===== src/rtl/ucsbece154_mem_arbiter.sv =====
// Two-requester arbiter for the instruction-memory burst port: icache refills
// win by default, the prefetcher is forced through after MAX_WAIT lost rounds.
module ucsbece154_mem_arbiter #(
  parameter int BLOCK_WORDS = 4,
  parameter int MAX_WAIT    = 3
) (
  input  logic        clk,
  input  logic        reset,
  input  logic        i_req,
  input  logic [31:0] i_addr,
  output logic        i_grant,
  output logic        i_valid,
  output logic        i_done,
  input  logic        p_req,
  input  logic [31:0] p_addr,
  input  logic        p_flush,
  output logic        p_grant,
  output logic        p_valid,
  output logic        p_done,
  output logic [31:0] rd_data,
  output logic        mem_req,
  output logic [31:0] mem_addr,
  input  logic [31:0] mem_data,
  input  logic        mem_ready,
  output logic        busy
);

  localparam int CNT_W  = $clog2(BLOCK_WORDS);
  localparam int WAIT_W = $clog2(MAX_WAIT + 1);
  localparam logic [CNT_W-1:0]  LAST_WORD  = CNT_W'(BLOCK_WORDS - 1);
  localparam logic [WAIT_W-1:0] WAIT_LIMIT = WAIT_W'(MAX_WAIT);

  typedef enum logic [1:0] {
    IDLE,
    BURST_I,
    BURST_P,
    DRAIN
  } state_t;

  state_t            state;
  logic [CNT_W-1:0]  word_cnt;
  logic [WAIT_W-1:0] wait_cnt;

  logic p_live;
  logic prefer_p;
  logic last_word;

  // A prefetch request raised together with a flush is already stale.
  assign p_live    = p_req & ~p_flush;
  assign prefer_p  = p_live & (~i_req | (wait_cnt == WAIT_LIMIT));
  assign last_word = mem_ready & (word_cnt == LAST_WORD);

  // Word delivery is a same-cycle pass-through of the imem strobe.
  assign i_valid = (state == BURST_I) & mem_ready;
  assign i_done  = i_valid & (word_cnt == LAST_WORD);
  assign p_valid = (state == BURST_P) & mem_ready & ~p_flush;
  assign p_done  = p_valid & (word_cnt == LAST_WORD);
  assign rd_data = (i_valid | p_valid) ? mem_data : 32'h0;
  assign busy    = (state != IDLE);

  // NOTE: all state below is sequential, so it uses non-blocking assignments
  // only; mixing in blocking writes here would make results order-dependent.
  always_ff @(posedge clk or negedge reset) begin
    if (!reset) begin
      state    <= IDLE;
      word_cnt <= '0;
      wait_cnt <= '0;
      mem_addr <= 32'h0;
      mem_req  <= 1'b0;
      i_grant  <= 1'b0;
      p_grant  <= 1'b0;
    end else begin
      // NOTE: defaulting mem_req low every cycle makes it a one-cycle pulse
      // without any extra clear logic.
      mem_req <= 1'b0;

      // The imem always delivers a full block, so every non-idle strobe counts.
      if (state != IDLE && mem_ready) begin
        word_cnt <= word_cnt + 1'b1;
      end

      case (state)
        IDLE: begin
          if (!p_req) begin
            wait_cnt <= '0;
          end
          if (prefer_p) begin
            state    <= BURST_P;
            p_grant  <= 1'b1;
            mem_req  <= 1'b1;
            mem_addr <= p_addr;
            wait_cnt <= '0;
          end else if (i_req) begin
            state    <= BURST_I;
            i_grant  <= 1'b1;
            mem_req  <= 1'b1;
            mem_addr <= i_addr;
            if (p_req && wait_cnt != WAIT_LIMIT) begin
              wait_cnt <= wait_cnt + 1'b1;
            end
          end
        end

        BURST_I: begin
          if (last_word) begin
            state   <= IDLE;
            i_grant <= 1'b0;
          end
        end

        BURST_P: begin
          if (last_word) begin
            state   <= IDLE;
            p_grant <= 1'b0;
          end else if (p_flush) begin
            state   <= DRAIN;
            p_grant <= 1'b0;
          end
        end

        DRAIN: begin
          if (last_word) begin
            state <= IDLE;
          end
        end

        default: begin
          state <= IDLE;
        end
      endcase
    end
  end

endmodule


===== config.mk =====
export PLATFORM = asap7
export DESIGN_NAME = ucsbece154_mem_arbiter
export DESIGN_NICKNAME = d
export VERILOG_FILES = /design/src/rtl/ucsbece154_mem_arbiter.sv
export SDC_FILE = /design/constraint.sdc
export NUM_CORES = 1
export LEC_CHECK = 0
export ABC_CLOCK_PERIOD_IN_PS = 270
export BUFFER_PORTS_ARGS = -buffer_cell BUFx2_ASAP7_75t_R
export CAP_MARGIN = 20
export CORE_ASPECT_RATIO = 0.8
export CORE_MARGIN = 1
export CORE_UTILIZATION = 47
export CORNER = BC
export CTS_CLUSTER_SIZE = 14
export DETAILED_ROUTE_END_ITERATION = 6
export HOLD_SLACK_MARGIN = 12.0
export PLACE_DENSITY = 0.86
export SETUP_SLACK_MARGIN = 20.0
export SYNTH_ARGS = -nofsm -noshare
export SYNTH_HDL_FRONTEND = slang
export SYNTH_SLANG_ARGS = --single-unit

===== constraint.sdc =====
# times in ps, capacitances in fF
create_clock -name clk -period 270 [get_ports clk]
set_input_delay 81 -clock clk [delete_from_list [all_inputs] [get_ports clk]]
set_output_delay 81 -clock clk [all_outputs]
set_load 10 [all_outputs]

==> flow_summary.ini, run 1 <==
[timing]
maxSlewHeadroom = 0.569
rsz0062_at_grt = true
fin_ws_ps = -18.3
setup-violations-final = 32
worst_pin_slew_ps = 138
finClkSkew_ps = 2.87
max_freq_mhz = 3470
maxSlewViolCount = 0
period_minus_slack_ps = 288
finalCritPeriodShare = 1.07
hold_viol = 0

[logic_synthesis]
netlist_instances = 275
synth_xor_area_frac = 0.00400
synth.area.top_cells = DFFASRHQNx1 (39%), AOI211x1 (14%), AOI22x1 (12%)
yosysTopAreaCell = DFFASRHQNx1
syn_area_um2 = 40.1
synthAdderAreaFrac = 0
ys_ff_latch = 41
yosys_warnings = 1
synth_compound_area_frac = 0.301
yosysUniqueCellTypes = 27
seq_area_frac_synth = 0.387
synth_comb_area_leader = compound AO/OA/AOI/OAI gates
synth_simple_gate_area_frac = 0.188
yosys.area.top_type_share = 0.387
syn-mean-instance-area_um2 = 0.146

[cells_and_area]
stdcell_area_um2 = 64.3
synthToLayoutAreaGrowth_pct = 60.2
seq_area_um2 = 15.5
multiInputGateArea_um2 = 21.8
layout_commonest_cell = BUFx2
nets = 596
fill_cells = 385
final_cell_mix = BUFx2 (144), INVx1 (43), DFFASRHQNx1 (41), TIEHIx1 (41), AND2x4 (33)
num_antenna_cells = 0
drive_above_1_share = 0.513

[placed_design]
post-dp-hpwl_um = 808
portBuffers = 173
gp_congestion = 0.545
place_area_um2 = 56.7

[critical_path]
critPathLaunchType = flip-flop
critPathRequiredTime_ps = 189
crit_fanout = 8
reg2reg_to = mem_addr[24]
path_class = flip-flop to output pin
crit_path_end_kind = output pin
cp-endpoint = rd_data[16]
rr_startpoint = state[1]
startpoint = state[0]
rr_worst_depth = 8
cp.arrival_ps = 207
r2r_slack_ps = 24

[power_and_ir_drop]
combPwrFrac = 0.695
leakagePower_nw = 39.1
power.net_switching_mw = 1.04
ir_drop_mv = 12.9
total_power_mw = 2.02
p_clk_frac = 0.062
power_frac_seq = 0.244
p_int_mw = 0.982
power_density_nw_per_um2 = 31400
swShare = 0.514

[outcome]
violations = setup timing
status = complete, but fails checks

[clock_tree]
htreeDepth = 2
clk_latency_ps = 38
clkSinkCount = 41
clockBufferDepth = 2
postCtsHoldBufs = 0
root_buffer = BUFx2
numCtsBuffers = 5
path_clk_slew_ps = 28
cts_tree = built

[global_routing]
grt_pass1_wl_um = 1820
grt_max_degree = 42
grt-ovfl-total = 0
grt_pass1_vias = 3509
grt.total_usage = 0.112

[detailed_routing]
via_per_inst = 6.55
drt.antenna.violating_nets = 0
wl_m2_um = 379
routed_wl_um = 1220
vias = 3638
m4_length_um = 148
route.m3.wl_um = 612
drtIter0Drc = 108
wl_per_cell_um = 2.20
route.detailed.drc = 0
drtPass1Iterations = 2
top_layer = M5

[die]
fp.dieH_um = 10.3
initial_core_util = 0.483
dieArea_um2 = 127
fp-row-count = 30
core_um2 = 83.1
io_pins = 174
die_w_um = 12.3

[flow_run]
drv_cap = 0

[hold_path]
hold_class = flip-flop to flip-flop
==> worst max-delay path, cell delays in order, from the launching register on <==
cell and delay [ps]:
DFFASRHQNx1 53, INVx1 14, AND2x2 18, OA21x2 27, BUFx6f 20, AND2x4 17
BUFx12f 13
==> routing by layer <==
metal	GRT usage	up-vias
M7	0	-
M6	0	0
M5	0.0456	0
M4	0.0489	100
M3	0.234	349
M2	0.221	1877
M1	-	1312
==> registers in the layout (all words and copies together) (netlist names) <==
register  flops
i_grant       1
mem_addr     32
mem_req       1
p_grant       1
state         2
wait_cnt      2
word_cnt      2
==> what timing repair did <==
item / CTS / global route
endpoints found under the setup margin: 34 / 35
pin swaps: 4 / 24
setup buffers: 1 / 7
cloned: 2 / 0
gates resized for setup: 131 / 8
==> through the flow <==
stage	util	worst slack, ps	TNS [ps]	hold slack [ps]	cells
after floorplan	-	12.0	0	37.1	315
after global placement	0.683	-12.8	-342	38.0	537
after detailed placement	0.683	-14.4	-388	38.5	537
after CTS	0.760	-14.5	-392	38.5	548
after global routing	0.774	-22.8	-617	39.1	555
final	0.774	-18.3	-470	38.0	555
==> area by class of cell <==
type                            count  area share
Clock buffer                        7     0.00952
Tie cell                           41      0.0279
Tap cell                           60      0.0272
Clock inverter                      1     0.00113
Sequential cell                    41       0.242
Multi-Input combinational cell    165       0.339
Inverter                           43      0.0293
Timing Repair Buffer              197       0.325
==> power by group through the flow <==
stage	sequential, mW	clock, mW	combinational (mW)
6_report	0.493	0.124	1.40
3_3_place_gp	0.496	0	1.19
2_1_floorplan	0.483	0	1.01
5_1_grt	0.499	0.131	1.44
3_5_place_dp	0.498	0	1.20
4_1_cts	0.491	0.124	1.35
==> kinds of logic (layout without fill, tap and decap cells) <==
kind of cell,after synthesis,after routing
simple gates,83,83
flops,41,41
other cells,1,41
buf+inv,68,248
xor+xnor,1,1
compound gates,81,81
==> how the worst min path moves through the flow <==
stage | cells after the start | slack, ps | start | endpoint
after global placement | 1 | 38 | mem_addr[10] | mem_addr[10]
after floorplan | 1 | 37 | mem_addr[22] | mem_addr[22]
after CTS | 1 | 38 | mem_addr[3] | mem_addr[3]
final | 1 | 38 | mem_addr[18] | mem_addr[18]
after global routing | 1 | 39 | mem_addr[1] | mem_addr[1]
after detailed placement | 1 | 38 | mem_addr[24] | mem_addr[24]
==> Yosys cell counts <==
| cell | count |
|---|---|
| AND2x2 | 37 |
| AND3x1 | 3 |
| AND4x1 | 1 |
| AND5x1 | 1 |
| AO21x1 | 4 |
| AO22x1 | 1 |
| AOI211x1 | 32 |
| AOI21x1 | 3 |
| AOI22x1 | 32 |
| BUFx12f | 4 |
| BUFx2 | 8 |
| BUFx3 | 11 |
| BUFx6f | 2 |
| DFFASRHQNx1 | 41 |
| INVx1 | 43 |
| NAND2x1 | 32 |
| NAND2x2 | 1 |
| NOR2x1 | 3 |
| NOR3x1 | 1 |
| OA211x2 | 1 |
| OA21x2 | 6 |
| OAI21x1 | 1 |
| OAI22x1 | 1 |
| OR2x6 | 1 |
| OR3x1 | 3 |
| TIEHIx1 | 1 |
| XNOR2x2 | 1 |
No activity file was read; power rests on OpenSTA's default activity.
==> run 2, diff against run 1 <==
--- a/config.mk
+++ b/config.mk
@@ -5,17 +5,17 @@
 export SDC_FILE = /design/constraint.sdc
 export NUM_CORES = 1
 export LEC_CHECK = 0
-export ABC_CLOCK_PERIOD_IN_PS = 270
+export ABC_CLOCK_PERIOD_IN_PS = 250
 export BUFFER_PORTS_ARGS = -buffer_cell BUFx2_ASAP7_75t_R
 export CAP_MARGIN = 20
 export CORE_ASPECT_RATIO = 0.8
 export CORE_MARGIN = 1
-export CORE_UTILIZATION = 47
+export CORE_UTILIZATION = 42
 export CORNER = BC
 export CTS_CLUSTER_SIZE = 14
 export DETAILED_ROUTE_END_ITERATION = 6
 export HOLD_SLACK_MARGIN = 12.0
-export PLACE_DENSITY = 0.86
+export PLACE_DENSITY = 0.81
 export SETUP_SLACK_MARGIN = 20.0
 export SYNTH_ARGS = -nofsm -noshare
 export SYNTH_HDL_FRONTEND = slang
==> constraint.sdc (replaced) <==
# times in ps, capacitances in fF
create_clock -name clk -period 250 [get_ports clk]
set_input_delay 75 -clock clk [delete_from_list [all_inputs] [get_ports clk]]
set_output_delay 75 -clock clk [all_outputs]
set_load 10 [all_outputs]
==> flow_summary.ini, run 2 (synthesis gave the netlist of run 1 again) <==
[global_routing]
grt_pass1_wl_um = 1850
grt.total_usage = 0.106
grt_max_degree = 42
grt_pass1_vias = 3628
grt-ovfl-total = 0

[detailed_routing]
drt.antenna.violating_nets = 0
routed_wl_um = 1250
wl_per_cell_um = 2.22
route.m3.wl_um = 638
drtIter0Drc = 66
vias = 3572
via_per_inst = 6.36
wl_m2_um = 389
m4_length_um = 135
drtPass1Iterations = 3
route.detailed.drc = 0
top_layer = M5

[timing]
finalCritPeriodShare = 1.14
worst_pin_slew_ps = 135
finClkSkew_ps = 2.19
fin_ws_ps = -33.8
maxSlewViolCount = 0
period_minus_slack_ps = 284
whs_ps = 38.7
rsz0062_at_grt = true
tns_ps = -948
hold_viol = 0
max_freq_mhz = 3520
maxSlewHeadroom = 0.577
setup-violations-final = 32

[clock_tree]
numCtsBuffers = 5
clk_latency_ps = 42
path_clk_slew_ps = 18
cts_tree = built
htreeDepth = 2
root_buffer = BUFx4
clockBufferDepth = 2
clkSinkCount = 41

[cells_and_area]
layout_commonest_cell = BUFx2
largest_register_ffs = 32
nets = 599
drive_above_1_share = 0.516
final_cell_mix = BUFx2 (139), INVx1 (43), DFFASRHQNx1 (41), TIEHIx1 (41), AND2x4 (34)
regMostFlops = mem_addr
num_antenna_cells = 0
fill_cells = 415
synthToLayoutAreaGrowth_pct = 63.6

[power_and_ir_drop]
power_density_nw_per_um2 = 33900
ir_drop_mv = 14.4
leakagePower_nw = 40.8

[die]
io_pins = 174
fp.dieH_um = 10.7
dieArea_um2 = 139
die_w_um = 12.9
core_um2 = 93.8
fp-row-count = 32
initial_core_util = 0.428

[hold_path]
hold_class = flip-flop to flip-flop
holdPathEnd = mem_addr[5]
min_path_cells = 1
holdCritStartpoint = mem_addr[5]

[critical_path]
path_cells = AND2x2 > OA21x2 > BUFx6f > AND2x4 > BUFx12f
critPathLaunchType = flip-flop
rr_startpoint = state[0]
r2r_slack_ps = 27
path_class = flip-flop to output pin
rr_worst_depth = 8
crit_path_end_kind = output pin
cp_slowest_stage_delay_ps = 56
crit_path_top_delay_cell = DFFASRHQNx1
reg2reg_to = mem_addr[2]
critPathRequiredTime_ps = 175
crit_fanout = 8
cp.arrival_ps = 209

[outcome]
violations = setup timing
status = complete, but fails checks

[flow_run]
drv_cap = 0

[placed_design]
portBuffers = 173
gp_congestion = 0.547
post-dp-hpwl_um = 836
-- run 2: cell types whose count changed in the layout (fill, tap and decap cells not counted), moves of 2 or more --
cell,before,now
BUFx4f,6,0
BUFx4,0,5
BUFx2,144,139
BUFx3,13,18
BUFx6f,13,11
BUFx12f,27,33
-- run 2: critical path: cells and delay by family, from the launching register on --
kind	cells	cell delay, ps
AO/OA/AOI/OAI	1	28
flip-flops	1	56
buffers and inverters	2	36
AND/OR/NAND/NOR	2	42
-- run 2: worst max path at each step --
stage / from / end / slack, ps / cells after the start
detailed placement: p_flush / rd_data[10] / -22 / 7
global route: state[1] / rd_data[19] / -39 / 5
CTS: state[1] / rd_data[11] / -29 / 6
finish: state[1] / rd_data[19] / -34 / 5
global placement: p_flush / rd_data[10] / -21 / 7
floorplan: p_flush / rd_data[10] / 4 / 6
-- run 2: area by class of cell --
cell class / count / area, µm² / share of cell area
clock buffers: 7 / 0.656 / 0.00999
clock inverters: 1 / 0.0875 / 0.00133
inverters: 43 / 1.88 / 0.0286
multi-input cells: 166 / 22.0 / 0.335
flip-flops and latches: 41 / 15.5 / 0.237
well taps: 64 / 1.87 / 0.0284
tie cells: 41 / 1.79 / 0.0273
repair buffers: 199 / 21.8 / 0.332
-- run 2: per-layer routing --
| metal | track usage | vias up |
|---|---|---|
| M2 | 0.210 | 1851 |
| M3 | 0.228 | 293 |
| M1 | - | 1319 |
| M5 | 0.0365 | 0 |
| M6 | 0 | 0 |
| M4 | 0.0417 | 109 |
| M7 | 0 | - |
-- run 2: what timing repair did --
item                                    in CTS  in global routing
setup buffers                                6                  1
hold buffers                                 0                  0
resized for setup                          142                 12
hold endpoints to repair                     0                  0
cloned                                       2                  1
endpoints found under the setup margin      36                 52
pin swaps                                   26                 26
-- run 2: power breakdown --
group          total (mW)  switching, mW  internal (mW)
logic                1.55          0.947          0.602
clock network       0.144         0.0827         0.0608
registers           0.531         0.0990          0.432
total                2.22           1.13           1.09
-- run 2: metrics by stage --
step                      power, mW   util  instance area [µm²]  cells  setup WS [ps]
final                          2.22  0.700                 65.7    562          -33.8
after detailed placement       1.84  0.608                 57.0    544          -21.9
after global routing           2.28  0.700                 65.7    562          -39.5
after floorplan                1.61      -                 44.1    315           4.03
after global placement         1.83  0.608                 57.0    544          -20.5
after CTS                      2.18  0.688                 64.5    560          -29.0
==> run 3, diff against run 2 <==
--- a/config.mk
+++ b/config.mk
@@ -9,7 +9,7 @@
 export BUFFER_PORTS_ARGS = -buffer_cell BUFx2_ASAP7_75t_R
 export CAP_MARGIN = 20
 export CORE_ASPECT_RATIO = 0.8
-export CORE_MARGIN = 1
+export CORE_MARGIN = 1.2
 export CORE_UTILIZATION = 42
 export CORNER = BC
 export CTS_CLUSTER_SIZE = 14
==> flow_summary.ini, run 3 (synthesis gave the netlist of run 1 again) <==
[outcome]
violations = setup timing
status = complete, but fails checks

[clock_tree]
htreeDepth = 2
path_clk_slew_ps = 19
clk_latency_ps = 41
cts_tree = built
numCtsBuffers = 5
root_buffer = BUFx4
clockBufferDepth = 2
clkSinkCount = 41

[timing]
finalCritPeriodShare = 1.13
max_freq_mhz = 3550
finClkSkew_ps = 2.10
hold_viol = 0
fin_ws_ps = -31.7
setup-violations-final = 32
maxSlewHeadroom = 0.528
whs_ps = 38.3
worst_pin_slew_ps = 151
maxSlewViolCount = 0
period_minus_slack_ps = 282
rsz0062_at_grt = true

[detailed_routing]
m4_length_um = 163
route.m3.wl_um = 660
drtPass1Iterations = 4
drtIter0Drc = 75
routed_wl_um = 1310
wl_per_cell_um = 2.35
via_per_inst = 6.60
route.detailed.drc = 0
vias = 3664
wl_m2_um = 392
drt.antenna.violating_nets = 0

[critical_path]
crit_path_end_kind = output pin
critPathLaunchType = flip-flop
r2r_slack_ps = 23
cp.arrival_ps = 207
critPathRequiredTime_ps = 175
path_class = flip-flop to output pin
crit_fanout = 8

[global_routing]
grt_pass1_vias = 3515
grt_max_degree = 42
grt_pass1_wl_um = 1930
grt.total_usage = 0.103
grt-ovfl-total = 0

[cells_and_area]
fill_cells = 376
seq_area_um2 = 15.5
nets = 595
stdcell_area_um2 = 65.3
synthToLayoutAreaGrowth_pct = 62.7
regMostFlops = mem_addr
multiInputGateArea_um2 = 22.0
layout_commonest_cell = BUFx2
num_antenna_cells = 0
drive_above_1_share = 0.511
final_cell_mix = BUFx2 (136), INVx1 (43), DFFASRHQNx1 (41), TIEHIx1 (41), AND2x4 (34)
largest_register_ffs = 32
final_cells = 555
final_util = 0.719

[die]
dieArea_um2 = 148
die_w_um = 13.3
io_pins = 174
fp-row-count = 31
fp.dieH_um = 11.1
core_um2 = 90.8
initial_core_util = 0.442

[flow_run]
drv_cap = 0

[hold_path]
hold_class = flip-flop to flip-flop

[placed_design]
gp_congestion = 0.545
dp_cells = 539
post-dp-hpwl_um = 858
portBuffers = 173
place_area_um2 = 56.7

[power_and_ir_drop]
total_power_mw = 2.22
power_density_nw_per_um2 = 34000
ir_drop_mv = 16.6
leakagePower_nw = 40.6
==> run 3: changes by cell type in the layout (fill, tap and decap cells not counted) <==
cell   change
BUFx8      +1
BUFx2      -3
BUFx3      -3
==> run 3: layout make-up <==
cell class | instances | share of cell area
timing repair buffer | 195 | 0.329
clock inverter | 1 | 0.00134
inverter | 43 | 0.0288
sequential | 41 | 0.238
tap | 62 | 0.0277
multi-input combinational | 166 | 0.337
clock buffer | 6 | 0.0105
tie | 41 | 0.0275
==> run 3: where the power goes <==
part           switching, mW  total, mW  internal [mW]
logic                  0.948       1.54          0.591
clock network         0.0814      0.150         0.0686
registers             0.0992      0.531          0.432
total                   1.13       2.22           1.09
==> run 3: metrics by stage <==
| step | worst slack (ps) | setup TNS [ps] |
|---|---|---|
| CTS | -23.4 | -701 |
| global placement | -21.5 | -619 |
| global route | -37.4 | -1119 |
| detailed placement | -22.9 | -642 |
| floorplan | 4.03 | 0 |
| finish | -31.7 | -940 |
==> run 3: worst max-delay path: stages, from the launching register on <==
cell	delay, ps
DFFASRHQNx1	51
INVx1	14
AND2x2	19
OA21x2	27
BUFx6f	21
AND2x4	16
BUFx12f	14
==> run 3: worst paths after layout <==
kind                       cells past startpoint      endpoint         start
max                                            6   rd_data[14]      state[0]
min                                            1  mem_addr[18]  mem_addr[18]
max reg2reg                                    7   mem_addr[8]      state[1]
min reg2reg                                    1  mem_addr[18]  mem_addr[18]
max in group asynchronous                      1  mem_addr[14]         reset
min in group asynchronous                      1   mem_addr[3]         reset
==> run 3: layer usage <==
layer  track usage  share of wire
M5          0.0413          0.069
M3           0.215           0.51
M7               0              0
M2           0.197           0.30
M6               0              0
M4          0.0499           0.12
==> run 3: repair_timing <==
action	in CTS	in global routing
resized for setup	146	13
setup buffers	5	1
endpoints found under the setup margin	36	69
hold buffers	0	0
pin swaps	5	32
cloned	2	1
